**config.mk**
```make
export PLATFORM = asap7
export DESIGN_NAME = ram_fifo_ctrl
export DESIGN_NICKNAME = d
export VERILOG_FILES = /design/src/rtl/ram_fifo_ctrl.sv
export SDC_FILE = /design/constraint.sdc
export NUM_CORES = 1
export LEC_CHECK = 0
export BUFFER_PORTS_ARGS = -buffer_cell BUFx2_ASAP7_75t_R
export CAP_MARGIN = 0
export CORE_MARGIN = 1
export CORE_UTILIZATION = 45
export CORNER = TC
export CTS_BUF_LIST = BUFx8_ASAP7_75t_R
export DETAILED_ROUTE_END_ITERATION = 10
export HOLD_SLACK_MARGIN = 12.0
export PLACE_DENSITY_LB_ADDON = 0.05
export SYNTH_ARGS = -nofsm -noshare
export SYNTH_HDL_FRONTEND = slang
export SYNTH_SLANG_ARGS = --single-unit
```
**constraint.sdc**
```tcl
# times in ps, capacitances in fF
create_clock -name clk -period 460 [get_ports clk]
set_input_delay 69 -clock clk [delete_from_list [all_inputs] [get_ports clk]]
set_output_delay 69 -clock clk [all_outputs]
set_load 0.5 [all_outputs]
```
**src/rtl/ram_fifo_ctrl.sv**
```systemverilog
// ram_fifo_ctrl: stream-to-RAM FIFO controller for a 16x8 dual-port RAM with
// registered read. Incoming words are written into the RAM as a circular
// buffer; reads are issued on a credit basis so the returned data always
// fits into a 2-entry output buffer that drives the output stream.
// Optional feature macro: RAM_FIFO_CTRL_ALMOST_FULL_EN adds parameter
// AF_THRESH and a registered almost_full output.
module ram_fifo_ctrl #(
  parameter int ADDR_W = 4,
  parameter int DATA_W = 8
`ifdef RAM_FIFO_CTRL_ALMOST_FULL_EN
  ,
  parameter int AF_THRESH = (2**ADDR_W) - 2
`endif
) (
  input  logic              clk,
  input  logic              rst,
  input  logic              in_valid,
  output logic              in_ready,
  input  logic [DATA_W-1:0] in_data,
  output logic              out_valid,
  input  logic              out_ready,
  output logic [DATA_W-1:0] out_data,
  output logic              wr_enb,
  output logic [ADDR_W-1:0] wr_addr,
  output logic [DATA_W-1:0] wr_data,
  output logic              rd_enb,
  output logic [ADDR_W-1:0] rd_addr,
  input  logic [DATA_W-1:0] rd_data,
  output logic [ADDR_W:0]   count
`ifdef RAM_FIFO_CTRL_ALMOST_FULL_EN
  ,
  output logic              almost_full
`endif
);

  // Resident-word count that means "RAM full": only the wrap bit set.
  localparam logic [ADDR_W:0] FULL_CNT = {1'b1, {ADDR_W{1'b0}}};
  localparam logic [ADDR_W:0] PTR_ONE  = (ADDR_W+1)'(1);

  logic [ADDR_W:0]   wptr_reg, rptr_reg;
  logic [ADDR_W:0]   wptr_next, rptr_next;
  logic [ADDR_W:0]   ram_cnt;
  logic              inflight_reg;
  logic [1:0]        obuf_cnt_reg;
  logic              obuf_head_reg;
  logic [DATA_W-1:0] obuf_mem [2];
  logic              obuf_wr_idx;
  logic              pop;
  logic              push;
  logic [2:0]        obuf_occ;
  logic [2:0]        obuf_limit;

  // Pointers carry an extra wrap bit so full (16) and empty (0) differ.
  assign ram_cnt = wptr_reg - rptr_reg;

  // Write side: accept whenever the RAM has a free slot.
  assign in_ready = !rst && (ram_cnt != FULL_CNT);
  assign wr_enb   = in_valid && in_ready;
  assign wr_addr  = rst ? '0 : wptr_reg[ADDR_W-1:0];
  assign wr_data  = rst ? '0 : in_data;

  // Output side: head of the 2-entry buffer.
  assign out_valid = !rst && (obuf_cnt_reg != 2'd0);
  assign out_data  = obuf_mem[obuf_head_reg];
  assign pop       = out_valid && out_ready;
  assign push      = inflight_reg;

  // Credit check: buffered + in-flight words, less this cycle's pop, must
  // leave room for one more returned word. Written as occ < 2 + pop to stay
  // in unsigned arithmetic.
  assign obuf_occ   = {1'b0, obuf_cnt_reg} + {2'b00, inflight_reg};
  assign obuf_limit = 3'd2 + {2'b00, pop};
  assign rd_enb     = !rst && (ram_cnt != '0) && (obuf_occ < obuf_limit);
  assign rd_addr    = rst ? '0 : rptr_reg[ADDR_W-1:0];

  assign count = rst ? '0 : ram_cnt;

  assign wptr_next = wr_enb ? (wptr_reg + PTR_ONE) : wptr_reg;
  assign rptr_next = rd_enb ? (rptr_reg + PTR_ONE) : rptr_reg;

  // Tail slot of the output buffer: head plus occupancy, modulo 2.
  assign obuf_wr_idx = obuf_head_reg ^ obuf_cnt_reg[0];

  // RAM pointers and the read-in-flight flag.
  always_ff @(posedge clk) begin
    if (rst) begin
      wptr_reg     <= '0;
      rptr_reg     <= '0;
      inflight_reg <= 1'b0;
    end else begin
      wptr_reg     <= wptr_next;
      rptr_reg     <= rptr_next;
      inflight_reg <= rd_enb;
    end
  end

  // Output buffer occupancy and head; push+pop keeps the count and rotates.
  always_ff @(posedge clk) begin
    if (rst) begin
      obuf_cnt_reg  <= 2'd0;
      obuf_head_reg <= 1'b0;
    end else begin
      case ({push, pop})
        2'b10:   obuf_cnt_reg <= obuf_cnt_reg + 2'd1;
        2'b01: begin
          obuf_cnt_reg  <= obuf_cnt_reg - 2'd1;
          obuf_head_reg <= ~obuf_head_reg;
        end
        2'b11:   obuf_head_reg <= ~obuf_head_reg;
        default: ;
      endcase
    end
  end

  // Capture returned RAM data into the tail slot; contents need no reset.
  always_ff @(posedge clk) begin
    if (push) begin
      obuf_mem[obuf_wr_idx] <= rd_data;
    end
  end

`ifdef RAM_FIFO_CTRL_ALMOST_FULL_EN
  logic [ADDR_W:0] ram_cnt_next;
  assign ram_cnt_next = wptr_next - rptr_next;

  // Registered threshold flag, aligned with the count it describes.
  always_ff @(posedge clk) begin
    if (rst) begin
      almost_full <= 1'b0;
    end else begin
      almost_full <= (int'(ram_cnt_next) >= AF_THRESH);
    end
  end
`endif

endmodule

```
==> run summary <==
Global-route wire length before repair -> 719 um
Number of synthesized register bits -> 31
I/O pin total -> 53
Antenna diodes -> 0
Die W -> 9.68 um
Relative slew margins -> 56.8%
Number of clock sinks -> 31
Nets -> 281
Final core occ -> 55.9%
Xor/xnor share of the synthesized area -> 7.90%
PD cells -> 13800 nW/um^2
Wire per inst -> 1.40 um
Post-synthesis sequential area ratio -> 34.0%
Crit-path cells -> INVx1 -> FAx1 -> XNOR2x1 -> XNOR2x2 -> AND3x1 -> OA21x2 -> AOI21x1 -> BUFx2
Routing usage on M4 -> 2.97%
Hold Vio Cnt, Final -> 0
Static Leak -> 27.7 nW
DRT iter0 DRCs -> 24
Clk pwr share -> 16.8%
Post-DRT Antenna Nets -> 0
Fin. max-slew vios -> 0
CP top delay family -> XOR/XNOR gates
Slowest stage cell, crit path -> DFFHQNx1
DR DRC count -> 0
CP Launch Type -> flop
Minimum clock period -> 439 ps
Largest net degree at the start of global routing -> 19
Drt total wl -> 444 um
Mean Syn Cell Area -> 0.125 sq um
Fin worst setup slack -> 20.6 ps
# Post-CTS Setup Buffers -> 0
Status -> completed
R2r startpoint -> rptr_reg[1]$_SDFFE_PP0P_
Pint -> 0.296 mW
Core Box Area -> 57.6 sq um
Initial core utilization -> 46.2%
GRT Overall Usage -> 6.27%
Final hold slack -> 45.2 ps
Area leader, netlist -> DFFHQNx1
Row count -> 28
Simple-gate portion of the synthesized area -> 25.2%
Maximum VDD drop -> 2.97 mV
# hold bufs at CTS -> 0
Vias/cell -> 5.76
Num CTS Buffers -> 5
Post_cts resized -> 0
Synth cell types -> 32
Vias -> 1827
Max cap viols -> 0
GR M3 Demand/Resource -> 11.4%
Share of cells above drive strength 1 -> 46.4%
Worst setup path class -> reg -> out
Die area -> 93.8 sq um
Reg power frac -> 36.2%
RSZ-0062 raised after global routing -> false
Count of input and output buffers -> 52
Compound-Gate Fraction of Synth Area -> 22.5%
Switch Pwr -> 0.147 mW
Slew @ Worst Pin -> 138 ps
Max FFs per register -> 16
Post-synth top area share -> 34.0%
Worst setup EP type -> primary output
Clock Tree Root -> BUFx8
CP bufs+invs -> 2
H-tree depth -> 2
Gr ovfl total -> 0
Req. time, crit path -> 391 ps
CTS tree -> built
Worst path max stage delay -> 71 ps
Synthesized Nets -> 233
Area added between synthesis and finish -> 21.0%
Vias in the first global route -> 1725
Worst-path clk slew -> 14 ps
Logic pwr share -> 47.0%
Synthesized area -> 26.6 sq um
Worst-Skew Late Latency -> 47 ps
GR peak layer -> M2
Height of the die -> 9.68 um
Final HPWL DP -> 345 um
Main combinational cell family by area after synthesis -> simple AND/OR/NAND/NOR gates
Post-synthesis adder-cell area fraction -> 1.76%
Final setup viols -> 0
Hold path start -> rd_data[6]
GPL Wtd Cong -> 0.532
Crit path max fanout -> 8
Global-route M2 utilization -> 12.8%
YS warnings -> 1
Synth Instances -> 212
Setup TNS -> 0 ps
Sw frac -> 33.2%
Drt pass-1 iters -> 2
Hold WC Path Type -> in -> reg
Place WS -> 71.0 ps
Layout Skew -> 1.99 ps
F_max -> 2.28 GHz
Fin crit share -> 95.5%
WP data arrival -> 370 ps
Critical path startpoint -> rptr_reg[1]$_SDFFE_PP0P_
Max Buffers Root-to-Sink -> 2
Synth area leaders -> DFFHQNx1, NOR2x1, AO21x1
## kinds of logic (layout without fill, tap and decap cells)
| kind of cell | count (synthesis) | count (layout) |
|---|---|---|
| fa+ha+maj | 3 | 3 |
| flops | 31 | 31 |
| simple gates | 74 | 74 |
| xor+xnor | 13 | 13 |
| compound gates | 57 | 57 |
| buf+inv | 34 | 83 |
## power groups by stage
stage | registers (mW) | clock network [mW] | logic (mW)
after floorplan | 0.154 | 0 | 0.185
after global placement | 0.163 | 0 | 0.210
after detailed placement | 0.163 | 0 | 0.210
after CTS | 0.161 | 0.0758 | 0.211
after global routing | 0.162 | 0.0782 | 0.221
final | 0.160 | 0.0744 | 0.209
## cell usage in the layout (no fill, tap or decap), types with 3 or more instances in the layout
master    synthesis  routed
INVx2             2       3
AND3x1            6       6
OR3x1             4       4
AND2x2           18      18
INVx1            16      16
XNOR2x2           7       7
XOR2x2            5       5
BUFx2             8      52
OAI21x1           3       3
NAND2x1          11      11
NOR2x1           28      28
AOI21x1           7       7
DFFHQNx1         31      31
AO21x1           25      25
BUFx3             3       3
BUFx8             0       6
OA21x2           14      14
## Yosys cell counts
master and number:
DFFHQNx1 31, NOR2x1 28, AO21x1 25, AND2x2 18
INVx1 16, OA21x2 14, NAND2x1 11, BUFx2 8
AOI21x1 7, XNOR2x2 7, AND3x1 6, XOR2x2 5
OR3x1 4, BUFx3 3, BUFx6f 3, OAI21x1 3
AND4x1 2, AO21x2 2, INVx2 2, MAJx2 2
NOR3x1 2, OA211x2 2, OA31x2 2, AO221x1 1
AOI211x1 1, FAx1 1, INVx4 1, INVx5 1
OR2x2 1, OR2x4 1, OR4x1 1, XNOR2x1 1
## stage by stage
stage / area, sq um / std cells / total power, mW
2_1_floorplan: 26.6 / 212 / 0.339
3_3_place_gp: 31.0 / 309 / 0.373
3_5_place_dp: 31.0 / 309 / 0.373
4_1_cts: 32.1 / 317 / 0.447
5_1_grt: 32.1 / 317 / 0.461
6_report: 32.1 / 317 / 0.443
## metal layers
| metal | routed length, um | vias to the layer above | part of all wire [%] |
|---|---|---|---|
| M7 | 0 | - | 0 |
| M6 | 0 | 0 | 0 |
| M5 | 31 | 0 | 7.0 |
| M4 | 38 | 39 | 8.6 |
| M3 | 202 | 84 | 45 |
| M2 | 172 | 926 | 39 |
| M1 | - | 778 | - |
## area by class of cell
cell class	instances	area, sq um
repair buffers	55	4.05
multi-input cells	147	15.2
well taps	56	1.63
clock inverters	2	0.131
fillers	336	25.4
flip-flops and latches	31	9.04
inverters	20	1.01
clock buffers	6	1.05
## final timing paths
check | cells after the start | slack (ps) | endpoint
setup / recovery | 8 | 21 | wr_enb
hold / removal | 2 | 45 | obuf_mem[0][6]$_DFFE_PP_
setup reg to reg | 9 | 96 | rptr_reg[2]$_SDFFE_PP0P_
hold reg to reg | 2 | 71 | rptr_reg[4]$_SDFFE_PP0P_
Power figures use the tool's default switching activity.
